[config.mk]
export PLATFORM = ihp-sg13g2
export DESIGN_NAME = pattern_history_table
export DESIGN_NICKNAME = d
export VERILOG_FILES = /design/src/rtl/pattern_history_table_pkg.sv /design/src/rtl/pht_index_fifo.sv /design/src/rtl/pattern_history_table.sv
export SDC_FILE = /design/constraint.sdc
export NUM_CORES = 1
export LEC_CHECK = 0
export BUFFER_PORTS_ARGS = -buffer_cell sg13g2_buf_2
export CAP_MARGIN = 10
export CORE_MARGIN = 35
export CORE_UTILIZATION = 69
export DETAILED_ROUTE_END_ITERATION = 6
export PLACE_DENSITY_LB_ADDON = 0.08
export SETUP_SLACK_MARGIN = 0.02
export SYNTH_ARGS = -nofsm -noshare
export SYNTH_HDL_FRONTEND = slang
export SYNTH_SLANG_ARGS = --single-unit
[constraint.sdc]
create_clock -name clk -period 7 [get_ports clk]
set_input_delay 1.05 -clock clk [delete_from_list [all_inputs] [get_ports clk]]
set_output_delay 1.05 -clock clk [all_outputs]
set_load 0.05 [all_outputs]
[src/rtl/pattern_history_table_pkg.sv]
// Shared types for the two-level branch predictor's pattern history table.
// Latency: n/a (types and helper only). Backpressure: n/a.
// Holds counter/index types, the counter reset value and the saturating update.
package pattern_history_table_pkg;

    localparam int LC3B_PHT_IDX_W = 8;

    typedef logic [15:0]               lc3b_word;
    typedef logic [LC3B_PHT_IDX_W-1:0] lc3b_pht_ind;
    typedef logic [1:0]                lc3b_pht_ctr;

    localparam lc3b_pht_ctr PHT_CTR_INIT = 2'b01;

    typedef enum logic {
        PHT_INIT  = 1'b0,
        PHT_READY = 1'b1
    } pht_state_e;

    function automatic lc3b_pht_ctr ctr_sat_update(input lc3b_pht_ctr ctr, input logic taken);
        lc3b_pht_ctr res;
        res = ctr;
        if (taken && ctr != 2'b11) begin
            res = ctr + 2'b01;
        end else if (!taken && ctr != 2'b00) begin
            res = ctr - 2'b01;
        end
        return res;
    endfunction

endpackage

[src/rtl/pht_index_fifo.sv]
// In-order FIFO of table indices for predictions awaiting resolution.
// Latency: push visible at the head on the next cycle. Backpressure: push ignored when full.
// Clear wins over push/pop in the same cycle; DEPTH must be a power of two >= 2.
module pht_index_fifo #(
    parameter int W     = 8,
    parameter int DEPTH = 4
) (
    input  logic                     clk,
    input  logic                     reset,
    input  logic                     push,
    input  logic [W-1:0]             push_dat,
    input  logic                     pop,
    input  logic                     clear,
    output logic [W-1:0]             pop_dat,
    output logic [$clog2(DEPTH):0]   count,
    output logic                     full,
    output logic                     empty
);

    localparam int PTR_W = $clog2(DEPTH);
    localparam int CNT_W = PTR_W + 1;

    logic [W-1:0]     mem_q [DEPTH];
    logic [PTR_W-1:0] wr_ptr_q, wr_ptr_d;
    logic [PTR_W-1:0] rd_ptr_q, rd_ptr_d;
    logic [CNT_W-1:0] count_q, count_d;
    logic             do_push, do_pop;

    assign full    = (count_q == CNT_W'(DEPTH));
    assign empty   = (count_q == '0);
    assign count   = count_q;
    assign pop_dat = mem_q[rd_ptr_q];
    assign do_push = push && !full;
    assign do_pop  = pop && !empty;

    always_comb begin
        wr_ptr_d = wr_ptr_q + {{(PTR_W-1){1'b0}}, do_push};
        rd_ptr_d = rd_ptr_q + {{(PTR_W-1){1'b0}}, do_pop};
        count_d  = count_q + {{(CNT_W-1){1'b0}}, do_push} - {{(CNT_W-1){1'b0}}, do_pop};
        if (clear) begin
            wr_ptr_d = '0;
            rd_ptr_d = '0;
            count_d  = '0;
        end
    end

    always_ff @(posedge clk) begin
        if (reset) begin
            wr_ptr_q <= '0;
            rd_ptr_q <= '0;
            count_q  <= '0;
        end else begin
            wr_ptr_q <= wr_ptr_d;
            rd_ptr_q <= rd_ptr_d;
            count_q  <= count_d;
        end
    end

    always_ff @(posedge clk) begin
        if (!reset && do_push && !clear) begin
            mem_q[wr_ptr_q] <= push_dat;
        end
    end

endmodule

[src/rtl/pattern_history_table.sv]
// Pattern history table: 2-bit counters indexed by {PC, local history}; PHT_BYPASS_EN forwards same-cycle updates.
// Latency: prediction combinational (0 cycles); counter updates visible next cycle.
// Backpressure: pred_ready low during init walk or when INFLIGHT_DEPTH predictions are unresolved.
module pattern_history_table
    import pattern_history_table_pkg::*;
#(
    parameter int PHT_IDX_W      = 8,
    parameter int HIST_W         = 4,
    parameter int INFLIGHT_DEPTH = 4
) (
    input  logic                              clk,
    input  logic                              reset,
    input  logic                              pred_valid,
    input  lc3b_word                          pc_pred_in,
    input  logic [HIST_W-1:0]                 hist_in,
    output logic                              pred_ready,
    output logic                              pred_taken,
    input  logic                              resolve_valid,
    input  logic                              resolve_taken,
    input  logic                              flush,
    output logic                              init_busy,
    output logic [$clog2(INFLIGHT_DEPTH):0]   inflight_count,
    output logic                              resolve_err
);

    localparam int ENTRIES = 2 ** PHT_IDX_W;

    pht_state_e            state_q, state_d;
    logic [PHT_IDX_W-1:0]  init_idx_q, init_idx_d;
    logic                  resolve_err_q, resolve_err_d;
    lc3b_pht_ctr           ctr_q [ENTRIES];

    logic                  is_ready;
    logic [PHT_IDX_W-1:0]  pred_idx;
    logic [PHT_IDX_W-1:0]  upd_idx;
    lc3b_pht_ctr           upd_dat;
    logic                  upd_en;
    logic                  ctr_wr_en;
    logic [PHT_IDX_W-1:0]  ctr_wr_idx;
    lc3b_pht_ctr           ctr_wr_dat;
    lc3b_pht_ctr           rd_ctr;
    logic                  fifo_full, fifo_empty, fifo_push;
    logic                  unused_pc_bits;

    // PC bit 0 and the bits above the index window do not participate.
    assign unused_pc_bits = ^{pc_pred_in[15:PHT_IDX_W-HIST_W+1], pc_pred_in[0]};
    assign pred_idx       = {pc_pred_in[PHT_IDX_W-HIST_W:1], hist_in};

    always_ff @(posedge clk) begin
        if (reset) begin
            state_q       <= PHT_INIT;
            init_idx_q    <= '0;
            resolve_err_q <= 1'b0;
        end else begin
            state_q       <= state_d;
            init_idx_q    <= init_idx_d;
            resolve_err_q <= resolve_err_d;
        end
    end

    always_comb begin
        state_d    = state_q;
        init_idx_d = init_idx_q;
        if (state_q == PHT_INIT) begin
            init_idx_d = init_idx_q + 1'b1;
            if (&init_idx_q) begin
                state_d = PHT_READY;
            end
        end
    end

    always_comb begin
        init_busy = (state_q == PHT_INIT);
        is_ready  = (state_q == PHT_READY);
    end

    assign pred_ready = is_ready && !fifo_full;

    always_comb begin
        upd_en        = resolve_valid && is_ready && !fifo_empty;
        upd_dat       = ctr_sat_update(ctr_q[upd_idx], resolve_taken);
        resolve_err_d = resolve_err_q | (resolve_valid && !upd_en);
        ctr_wr_en     = upd_en;
        ctr_wr_idx    = upd_idx;
        ctr_wr_dat    = upd_dat;
        if (init_busy) begin
            ctr_wr_en  = 1'b1;
            ctr_wr_idx = init_idx_q;
            ctr_wr_dat = PHT_CTR_INIT;
        end
    end

    always_ff @(posedge clk) begin
        if (!reset && ctr_wr_en) begin
            ctr_q[ctr_wr_idx] <= ctr_wr_dat;
        end
    end

    always_comb begin
        rd_ctr = ctr_q[pred_idx];
`ifdef PHT_BYPASS_EN
        if (upd_en && upd_idx == pred_idx) begin
            rd_ctr = upd_dat;
        end
`endif
        pred_taken = pred_ready && rd_ctr[1];
    end

    // A prediction accepted under flush is returned but never tracked.
    assign fifo_push = pred_valid && pred_ready && !flush;

    pht_index_fifo #(
        .W     (PHT_IDX_W),
        .DEPTH (INFLIGHT_DEPTH)
    ) u_index_fifo (
        .clk      (clk),
        .reset    (reset),
        .push     (fifo_push),
        .push_dat (pred_idx),
        .pop      (upd_en),
        .clear    (flush),
        .pop_dat  (upd_idx),
        .count    (inflight_count),
        .full     (fifo_full),
        .empty    (fifo_empty)
    );

    assign resolve_err = resolve_err_q;

endmodule

==> results.md, run 1 <==
- Max-cap violations: 0
- Vias/cell: 6.905
- Max-fanout violation count: 1
- DR vias: 31,140
- Outcome: complete, but fails checks
- Worst Hold End: resolve_err
- DRT Pass-1 Iters: 5
- Final period util: 0.7146
- Crit path kind: reg -> reg
- Top cells by area, synth: dfrbpq_1 41%, mux4_1 12%, o21ai_1 7.1%, or2_1 3.8%, a21oi_1 3.7%
- Std-Cell Rows: 81
- Filler cell count: 4,175
- Share of cells above drive strength 1: 0.02994
- Crit Reg-Reg Endpoint: ctr_q[88][0]
- Final Setup Violations: 0
- Number of I/O pins: 33
- Sw Pwr: 1.686 mW
- Synth Warn #: 1
- Routed len/inst: 32.71 um
- Routability cong.: 0.4813
- Wl on Metal2: 69,520 um
- Synth top cells by count: 561 x dfrbpq_1, 525 x o21ai_1, 308 x nor2_1, 280 x or2_1, 278 x a21oi_1
- Combinational share of power: 0.115
- Initial DRC Count: 2,183
- Tap cells: 0
- Max transition margin: 0.6455
- Dpl cells: 4,410
- Failing checks: fanout limit
- Overall die height: 382.4 um
- Die X-Extent: 382.4 um
- Max FO, Critical Path: 8
- Clk buf depth: 3
- # resized after CTS: 0
- Pre-CTS setup slack: 2069 ps
- Layout area overhead: 6.482%
- # diodes: 0
- Clk sink count: 561
- Fin. max-slew vios: 0
- Seq/Total Area, Yosys: 0.4083
- WL final: 147,500 um
- Area leader, netlist: dfrbpq_1
- Worst hold start: resolve_err
- Setup TNS: 0 ps
- CTS H-tree depth: 4
- P_int: 6.724 mW
- Synthesized netlist cell count: 3,919
- Worst-skew pair later-pin latency: 340 ps
- Clk root buf: buf_16
- Reg2Reg Setup Slack: 2000 ps
- Pwr/cell area: 117.4 nW/um^2
- GRT overflow: 0
- Worst Skew: 13.20 ps
- Nets@finish: 4,526
- Critical Path AT: 5210 ps
- Metal3 WL: 66,740 um
- Final hold violations: 0
- Critical path endpoint category: flop
- Worst reg2reg path startpoint: u_index_fifo.rd_ptr_q[0]
- Total power: 8.412 mW
- Worst vdd ir: 0.001962 V
- Hold Path Cell Cnt: 2
- Seq cells post-synth: 561
- Post-route setup slack: 1998 ps
- Netlist Area Pre-Place: 67,320 um^2
- CTS tree: done
- DIE AREA: 146,200 um^2
- Dpl hpwl: 110,900 um
- Ys flop type: dfrbpq_1
- Sw Ratio: 0.2005
- Final Core Density: 0.7504
- Fin area: 71,680 um^2
- Initial antenna violation count: 0
- RSZ-0062 raised after global routing: no
- Vias in the first global route: 29,940
- Yosys top cell area share: 0.4083
- Overall Global Routing Usage: 0.1264
- Average size of a mapped cell: 17.18 um^2
- CTS Hold Bufs: 0
- Hold WC Path Type: reg -> reg
- Synth cell types: 41
- Reg2Reg Depth: 20
- ANT nets after route: 0
- Leakage power: 1907 nW
- Post CTS Setup Buffer Count: 0
- CTS clk-pin slew, worst paths: 20 ps
- Post-Layout Cell Count: 4,509
- Num CTS Buffers: 88
- Largest net degree at the start of global routing: 17
- CORE AREA: 95,530 um^2
- Post-DP Area: 67,230 um^2
- DRC: 0
- First-pass GRT wire length: 220,800 um
- FMAX: 199.9 MHz
- Worst setup SP type: flop
- Clk pwr share: 0.364
- Initial Util: 0.7047
- Metal4 wire length: 10,440 um
- Most numerous cell in the Yosys netlist: dfrbpq_1
- Number of port buffers: 20
- Slew @ Worst Pin: 888.9 ps
- Final min period: 5002 ps
- Worst path required time: 7210 ps
- Worst Hold Slack: 289.1 ps
- Sequential share of power: 0.521
[state kept, by name (all words and copies together) (netlist names)]
signal / flops
is_ready: 1
resolve_err: 1
u_index_fifo.count: 3
u_index_fifo.mem_q: 32
u_index_fifo.wr_ptr_q: 2
init_idx_q: 8
ctr_q: 512
u_index_fifo.rd_ptr_q: 2
[power by group through the flow]
stage	clock network (mW)	logic, mW	registers [mW]
finish	3.06	0.967	4.39
global route	3.17	1.03	4.39
CTS	3.05	0.941	4.38
detailed placement	0	0.935	4.42
global placement	0	0.930	4.41
floorplan	0	1.07	4.40
[final cells by class]
class	count	area, um^2	area share
clock inverter	1	5.443	0.00007594
timing repair buffer	486	3567	0.04976
clock buffer	98	4445	0.06201
sequential	561	27480	0.3834
multi-input combinational	2648	31270	0.4362
inverter	154	843.7	0.01177
tie	561	4072	0.05680
[worst max-delay path by stage]
stage / from / endpoint / slack (ps)
after floorplan: hist_in[2] / pred_taken / 3200
after global placement: u_index_fifo.rd_ptr_q[0] / ctr_q[93][0] / 2200
after detailed placement: u_index_fifo.rd_ptr_q[0] / ctr_q[70][0] / 2070
after CTS: u_index_fifo.rd_ptr_q[0] / ctr_q[172][0] / 2010
final: u_index_fifo.rd_ptr_q[0] / ctr_q[88][0] / 2000
after global routing: u_index_fifo.rd_ptr_q[0] / ctr_q[172][0] / 1710
[logic make-up (layout without fill, tap and decap cells)]
| logic type | count (synthesis) | in the layout | share of synthesized area |
|---|---|---|---|
| AO/OA/AOI/OAI | 980 | 980 | 0.1447 |
| XOR/XNOR | 12 | 12 | 0.002588 |
| buffers and inverters | 709 | 739 | 0.1272 |
| flip-flops | 561 | 561 | 0.4083 |
| multiplexers | 270 | 270 | 0.1380 |
| other | 1 | 561 | 0.0001078 |
| AND/OR/NAND/NOR | 1386 | 1386 | 0.1791 |
[critical path, cell delays in order, from the launching register on]
cell and delay (ps):
dfrbpq_1 330, buf_1 340, mux4_1 480, buf_1 280, buf_1 330, buf_1 410, mux4_1 330, mux2_1 150
a22oi_1 150, o21ai_1 100, or2_1 150, a221oi_1 180, buf_1 210, buf_1 220, buf_1 230, buf_1 220
buf_1 220, buf_1 160, buf_1 180, nand2b_1 110, o21ai_1 60
[cells in the final DEF, fill, tap and decap left out, drive strengths merged, types with 8 or more instances in the layout]
cell type and count:
o21ai 525, nand3 12, nand2b 146, buf 584, a21oi 279, nor4 132
and2 125, inv 155, mux2 50, a221oi 143, nor2 310, nor3 169
or2 281, xnor2 8, mux4 220, a22oi 28, nand2 174, dfrbpq 561
nor2b 21, tiehi 561
[routing by layer]
metal,vias up,share of wire,GRT usage
Metal3,1440,0.45,0.2087
Metal5,-,0.0053,0.001194
Metal1,15080,-,-
Metal4,51,0.071,0.006250
Metal2,14560,0.47,0.2979
(Power assumes the default switching activity.)
==> run 2, diff against run 1 <==
--- a/config.mk
+++ b/config.mk
@@ -8,7 +8,7 @@
 export BUFFER_PORTS_ARGS = -buffer_cell sg13g2_buf_2
 export CAP_MARGIN = 10
 export CORE_MARGIN = 35
-export CORE_UTILIZATION = 69
+export CORE_UTILIZATION = 64
 export DETAILED_ROUTE_END_ITERATION = 6
 export PLACE_DENSITY_LB_ADDON = 0.08
 export SETUP_SLACK_MARGIN = 0.02
==> constraint.sdc (replaced) <==
create_clock -name clk -period 5.05 [get_ports clk]
set_input_delay 0.7575 -clock clk [delete_from_list [all_inputs] [get_ports clk]]
set_output_delay 0.7575 -clock clk [all_outputs]
set_load 0.05 [all_outputs]
==> results.md, run 2 (synthesis results as in run 1) <==
- Worst path required time: 5260 ps (-1950 ps)
- Max transition margin: 0.6938 (+0.04832)
- Failing checks: fanout limit
- Worst stage delay on the critical path: 490 ps (about the same)
- Clk root buf: buf_16
- Outcome: complete, but fails checks
- Most flop-heavy register: ctr_q
- Hold WC Path Type: reg -> reg
- Top delay family on crit path: buffers and inverters
- Final hold violations: 0 (unchanged)
- Sw Ratio: 0.2050 (+0.004526)
- Vias/cell: 6.789 (-1.7%)
- CTS Hold Bufs: 0 (unchanged)
- ANT nets after route: 0 (unchanged)
- Sw Pwr: 2.410 mW (+43%)
- Critical path endpoint category: flop
- Worst setup SP type: flop
- FMAX: 229.0 MHz (+15%)
- GRT overflow: 0 (unchanged)
- Final Setup Violations: 0 (unchanged)
- # diodes: 0 (unchanged)
- Routability cong.: 0.5047 (+4.9%)
- CTS clk-pin slew, worst paths: 20 ps (about the same)
- Worst Hold End: resolve_err
- Layout area overhead: 6.975%
- Critical path buffers and inverters: 8 (-3)
- Slew @ Worst Pin: 767.8 ps (-121.2 ps)
- Leakage power: 2424 nW (+27%)
- Std-Cell Rows: 85 (+4.9%)
- Number of port buffers: 20 (unchanged)
- Pwr/cell area: 163.3 nW/um^2 (+39%)
- Largest net degree at the start of global routing: 17 (unchanged)
- Overall Global Routing Usage: 0.1232 (-0.003208)
- DIE AREA: 155,500 um^2 (+6.4%)
- Fin. max-slew vios: 0 (unchanged)
- Worst-skew pair later-pin latency: 340 ps (about the same)
- Reg2Reg Depth: 16 (-20%)
- Dpl cells: 4,446 (+0.82%)
- Max-fanout violation count: 1 (unchanged)
- Slowest-stage cell, CP: a221oi_1
- Initial antenna violation count: 1 (+1)
- CTS H-tree depth: 4 (unchanged)
- Multi-input logic area: 31,270 um^2 (unchanged)
- DRT Pass-1 Iters: 5 (unchanged)
- Routed len/inst: 33.13 um (+1.3%)
- RSZ-0062 raised after global routing: no
- Clk buf depth: 3 (unchanged)
- Most frequent cells in the layout: 561 x dfrbpq_1, 561 x tiehi, 525 x o21ai_1, 467 x buf_1, 308 x nor2_1
- Reg2Reg Setup Slack: 680 ps (-1310 ps)
- Crit Reg-Reg Endpoint: ctr_q[135][0]
- Crit path kind: reg -> reg
- Initial Util: 0.6467 (-0.05803)
- First-pass GRT wire length: 223,300 um (+1.1%)
- Filler cell count: 4,895 (+17%)
- Nets@finish: 4,562 (+0.80%)
- Initial DRC Count: 2,160 (-1.1%)
- CORE AREA: 104,100 um^2 (+9.0%)
- Final period util: 0.8648 (+0.1502)
- Clk pwr share: 0.362 (-0.002)
- Share of cells above drive strength 1: 0.03696 (+0.007024)
- WL final: 150,600 um (+2.1%)
- Crit path top cell by count: buf_1
- Max FO, Critical Path: 8 (unchanged)
- Critical Path AT: 4580 ps (-630 ps)
- Worst reg2reg path startpoint: u_index_fifo.rd_ptr_q[0]
- Worst setup startpoint: u_index_fifo.rd_ptr_q[0]
- Sequential share of power: 0.517 (-0.004)
- Num CTS Buffers: 88 (unchanged)
- Vias in the first global route: 29,830 (-0.38%)
- Combinational share of power: 0.121 (+0.006)
- Max reg flops: 512 (unchanged)
- DR vias: 30,860 (-0.89%)
- Post CTS Setup Buffer Count: 0 (unchanged)
- Setup TNS: 0 ps (unchanged)
- Cell chain of the critical path: mux4_1, buf_1, buf_1, buf_1, mux4_1, nor3_1, or4_1, nand4_1, a221oi_1, buf_1, buf_1, buf_1, buf_1, buf_1, or2_1, o21ai_1
- Final min period: 4367 ps (-635.0 ps)
- Dpl hpwl: 114,200 um (+2.9%)
- Sequential cell area: 27,480 um^2 (unchanged)
- # resized after CTS: 0 (unchanged)
- Die X-Extent: 394.3 um (+3.1%)
- CTS tree: done
- Hold Path Cell Cnt: 2 (unchanged)
- Tap cells: 0 (unchanged)
- Worst Skew: 7.911 ps (-5.291 ps)
- Number of I/O pins: 33 (unchanged)
- Post-Layout Cell Count: 4,545 (+0.80%)
- Clk sink count: 561 (unchanged)
- DRC: 0 (unchanged)
- Overall die height: 394.3 um (+3.1%)
- P_int: 9.346 mW (+39%)
- Total power: 11.76 mW (+40%)
- Worst hold start: resolve_err
- Worst vdd ir: 0.006630 V (+240%)
- Biggest regs: ctr_q x512, u_index_fifo.mem_q x32, init_idx_q x8
- Max-cap violations: 0 (unchanged)
-- run 2: per-layer routing --
layer	wire [um]	global-route usage	vias to the layer above
Metal2	71240	0.2915	14310
Metal5	417	0.0004817	-
Metal3	68280	0.2029	1393
Metal1	-	-	15130
Metal4	10620	0.006432	28
-- run 2: through the flow --
stage          cell area, um^2    util  setup slack, ps  hold slack [ps]
2_1_floorplan            71380       -             1836            287.7
3_5_place_dp             67560  0.6490            791.1            283.4
6_report                 72010  0.6918            682.8            286.9
5_1_grt                  72010  0.6918            423.0            314.4
4_1_cts                  72010  0.6918            728.6            291.1
3_3_place_gp             67560  0.6490            836.1            277.9
-- run 2: worst max path at each step --
stage | to | slack [ps] | cells past startpoint
detailed placement | ctr_q[135][0] | 790 | 16
floorplan | pred_taken | 1840 | 9
finish | ctr_q[135][0] | 680 | 16
global placement | ctr_q[135][0] | 840 | 16
CTS | ctr_q[135][0] | 730 | 16
global route | ctr_q[135][0] | 420 | 16
-- run 2: area by class of cell --
type	instances	share of cell area
tie	561	0.05654
timing repair buffer	522	0.05414
inverter	154	0.01172
clock buffer	98	0.06173
multi-input combinational	2648	0.4342
sequential	561	0.3816
clock inverter	1	0.00007559
-- run 2: power groups by stage --
stage / sequential, mW / clock (mW) / combinational (mW)
global route: 6.08 / 4.42 / 1.53
finish: 6.08 / 4.25 / 1.43
global placement: 6.12 / 0 / 1.38
CTS: 6.07 / 4.25 / 1.39
floorplan: 6.10 / 0 / 1.48
detailed placement: 6.12 / 0 / 1.39
-- run 2: worst reg2reg max path, stage delays in order, from the launching register on --
cell and delay (ps):
dfrbpq_1 400, mux4_1 400, buf_1 320, buf_1 300
buf_1 310, mux4_1 330, nor3_1 100, or4_1 140
nand4_1 180, a221oi_1 490, buf_1 290, buf_1 200
buf_1 230, buf_1 190, buf_1 190, or2_1 120
o21ai_1 60
==> run 3, diff against run 2 <==
--- a/config.mk
+++ b/config.mk
@@ -7,8 +7,10 @@
 export LEC_CHECK = 0
 export BUFFER_PORTS_ARGS = -buffer_cell sg13g2_buf_2
 export CAP_MARGIN = 10
+export CELL_PAD_IN_SITES_DETAIL_PLACEMENT = 0
+export CELL_PAD_IN_SITES_GLOBAL_PLACEMENT = 2
 export CORE_MARGIN = 35
-export CORE_UTILIZATION = 64
+export CORE_UTILIZATION = 45
 export DETAILED_ROUTE_END_ITERATION = 6
 export PLACE_DENSITY_LB_ADDON = 0.08
 export SETUP_SLACK_MARGIN = 0.02
==> results.md, run 3 (synthesis results as in run 1) <==
- DIE AREA: 208,600 um^2 (+34%)
- Vias in the first global route: 30,150 (+1.1%)
- Max-fanout violation count: 1 (unchanged)
- Post CTS Setup Buffer Count: 0 (unchanged)
- Hold WC Path Type: reg -> reg
- Pwr/cell area: 164.0 nW/um^2 (+0.47%)
- WL final: 167,600 um (+11%)
- Share of cells above drive strength 1: 0.03707 (+0.0001058)
- Largest net degree at the start of global routing: 17 (unchanged)
- Dpl hpwl: 127,100 um (+11%)
- Post-route setup slack: 814.1 ps (+131.3 ps)
- Max transition margin: 0.6377 (-0.05608)
- Std-Cell Rows: 101 (+19%)
- Routed len/inst: 36.76 um (+11%)
- Failing checks: fanout limit
- Clk root buf: buf_16
- Biggest regs: ctr_q x512, u_index_fifo.mem_q x32, init_idx_q x8
- Wl on Metal2: 83,330 um (+17%)
- Worst Skew: 79.35 ps (+71.44 ps)
- Worst setup SP type: flop
- CTS clk-pin slew, worst paths: 20 ps (about the same)
- Vias/cell: 6.527 (-3.9%)
- DR vias: 29,760 (-3.6%)
- Worst vdd ir: 0.003630 V (-45%)
- ANT nets after route: 0 (unchanged)
- Initial Util: 0.4563 (-0.1903)
- Most frequent cells in the layout: 561 x dfrbpq_1, 561 x tiehi, 525 x o21ai_1, 480 x buf_1, 308 x nor2_1
- CTS H-tree depth: 4 (unchanged)
- # resized after CTS: 0 (unchanged)
- Final Core Density: 0.4892 (-0.2025)
- Max-cap violations: 0 (unchanged)
- Slowest-stage cell, CP: mux4_1
- Die X-Extent: 456.8 um (+16%)
- FMAX: 236.1 MHz (+3.1%)
- Final hold violations: 0 (unchanged)
- Final period util: 0.8388 (-0.02600)
- First-pass GRT wire length: 240,800 um (+7.9%)
- Slew @ Worst Pin: 908.4 ps (+140.6 ps)
- Critical Path AT: 4430 ps (-150 ps)
- Number of I/O pins: 33 (unchanged)
- Metal4 wire length: 4330 um (-59%)
- Crit path top cell by count: buf_1
- Leakage power: 5048 nW (+110%)
- Worst path required time: 5240 ps (-20 ps)
- Clk buf depth: 3 (unchanged)
- Post-Layout Cell Count: 4,559 (+0.31%)
- Overall Global Routing Usage: 0.1009 (-0.02229)
- CTS Hold Bufs: 0 (unchanged)
- Outcome: complete, but fails checks
- Fin. max-slew vios: 0 (unchanged)
- Clk sink count: 561 (unchanged)
- Nets@finish: 4,576 (+0.31%)
- Overall die height: 456.8 um (+16%)
- Layout area overhead: 7.213%
- # diodes: 0 (unchanged)
- RSZ-0062 raised after global routing: no
- Total power: 11.84 mW (+0.69%)
- Setup TNS: 0 ps (unchanged)
- DRC: 0 (unchanged)
- Worst-skew pair later-pin latency: 400 ps (+60 ps)
- Routability cong.: 0.4613 (-8.6%)
- Worst stage delay on the critical path: 500 ps (about the same)
- Worst Hold Slack: 288.0 ps (+1.098 ps)
- Initial antenna violation count: 2 (+1)
- Fin area: 72,170 um^2 (+0.22%)
- Final min period: 4236 ps (-131.3 ps)
- DRT Pass-1 Iters: 5 (unchanged)
- CORE AREA: 147,500 um^2 (+42%)
- Dpl cells: 4,460 (+0.31%)
- Max FO, Critical Path: 8 (unchanged)
- Pre-CTS setup slack: 733.9 ps (-57.19 ps)
- Tap cells: 0 (unchanged)
- Num CTS Buffers: 88 (unchanged)
- Most flop-heavy register: ctr_q
- GRT overflow: 0 (unchanged)
- Crit path kind: reg -> reg
- Final Setup Violations: 0 (unchanged)
- Max reg flops: 512 (unchanged)
- Cell chain of the critical path: buf_1, mux4_1, buf_2, buf_2, buf_2, mux4_1, mux2_1, a22oi_1, a21oi_1, or2_1, a221oi_1, buf_1, buf_1, buf_1, buf_1, or2_1, o21ai_1
- Critical path endpoint category: flop
- Metal3 WL: 79,870 um (+17%)
- CTS tree: done
- Number of port buffers: 20 (unchanged)
- Post-DP Area: 67,720 um^2 (+0.24%)
- Initial DRC Count: 1,647 (-24%)
-- run 3: layout make-up --
cell class	count	area, um^2
clock buffers	98	4445
clock inverters	1	5.443
fillers	8665	75350
inverters	154	843.7
multi-input cells	2648	31270
flip-flops and latches	561	27480
tie cells	561	4072
repair buffers	536	4059
-- run 3: critical path, delay by kind of cell, from the launching register on --
family	cells	cell delay (ps)
buffers and inverters	8	1950
flip-flops	1	380
multiplexers	3	870
AO/OA/AOI/OAI	4	620
AND/OR/NAND/NOR	2	260
-- run 3: power by group --
group          switching, mW  internal, mW  total, mW
combinational          0.924         0.522       1.45
clock                   1.49          2.82       4.32
sequential            0.0578          6.02       6.08
total                   2.48          9.36       11.8
-- run 3: worst paths after layout --
| kind | slack (ps) | end | depth (start not counted) | start |
|---|---|---|---|---|
| worst max-delay path | 810 | ctr_q[86][0] | 17 | u_index_fifo.rd_ptr_q[0] |
| worst min-delay path | 290 | resolve_err | 2 | resolve_err |
| worst max register to register | 810 | ctr_q[86][0] | 17 | u_index_fifo.rd_ptr_q[0] |
| worst min register to register | 290 | resolve_err | 2 | resolve_err |
-- run 3: layer usage --
metal	track usage	part of all wire	up-vias
Metal4	0.001319	0.026	6
Metal2	0.2312	0.50	14020
Metal5	0	0.00034	-
Metal3	0.1757	0.48	568
Metal1	-	-	15170
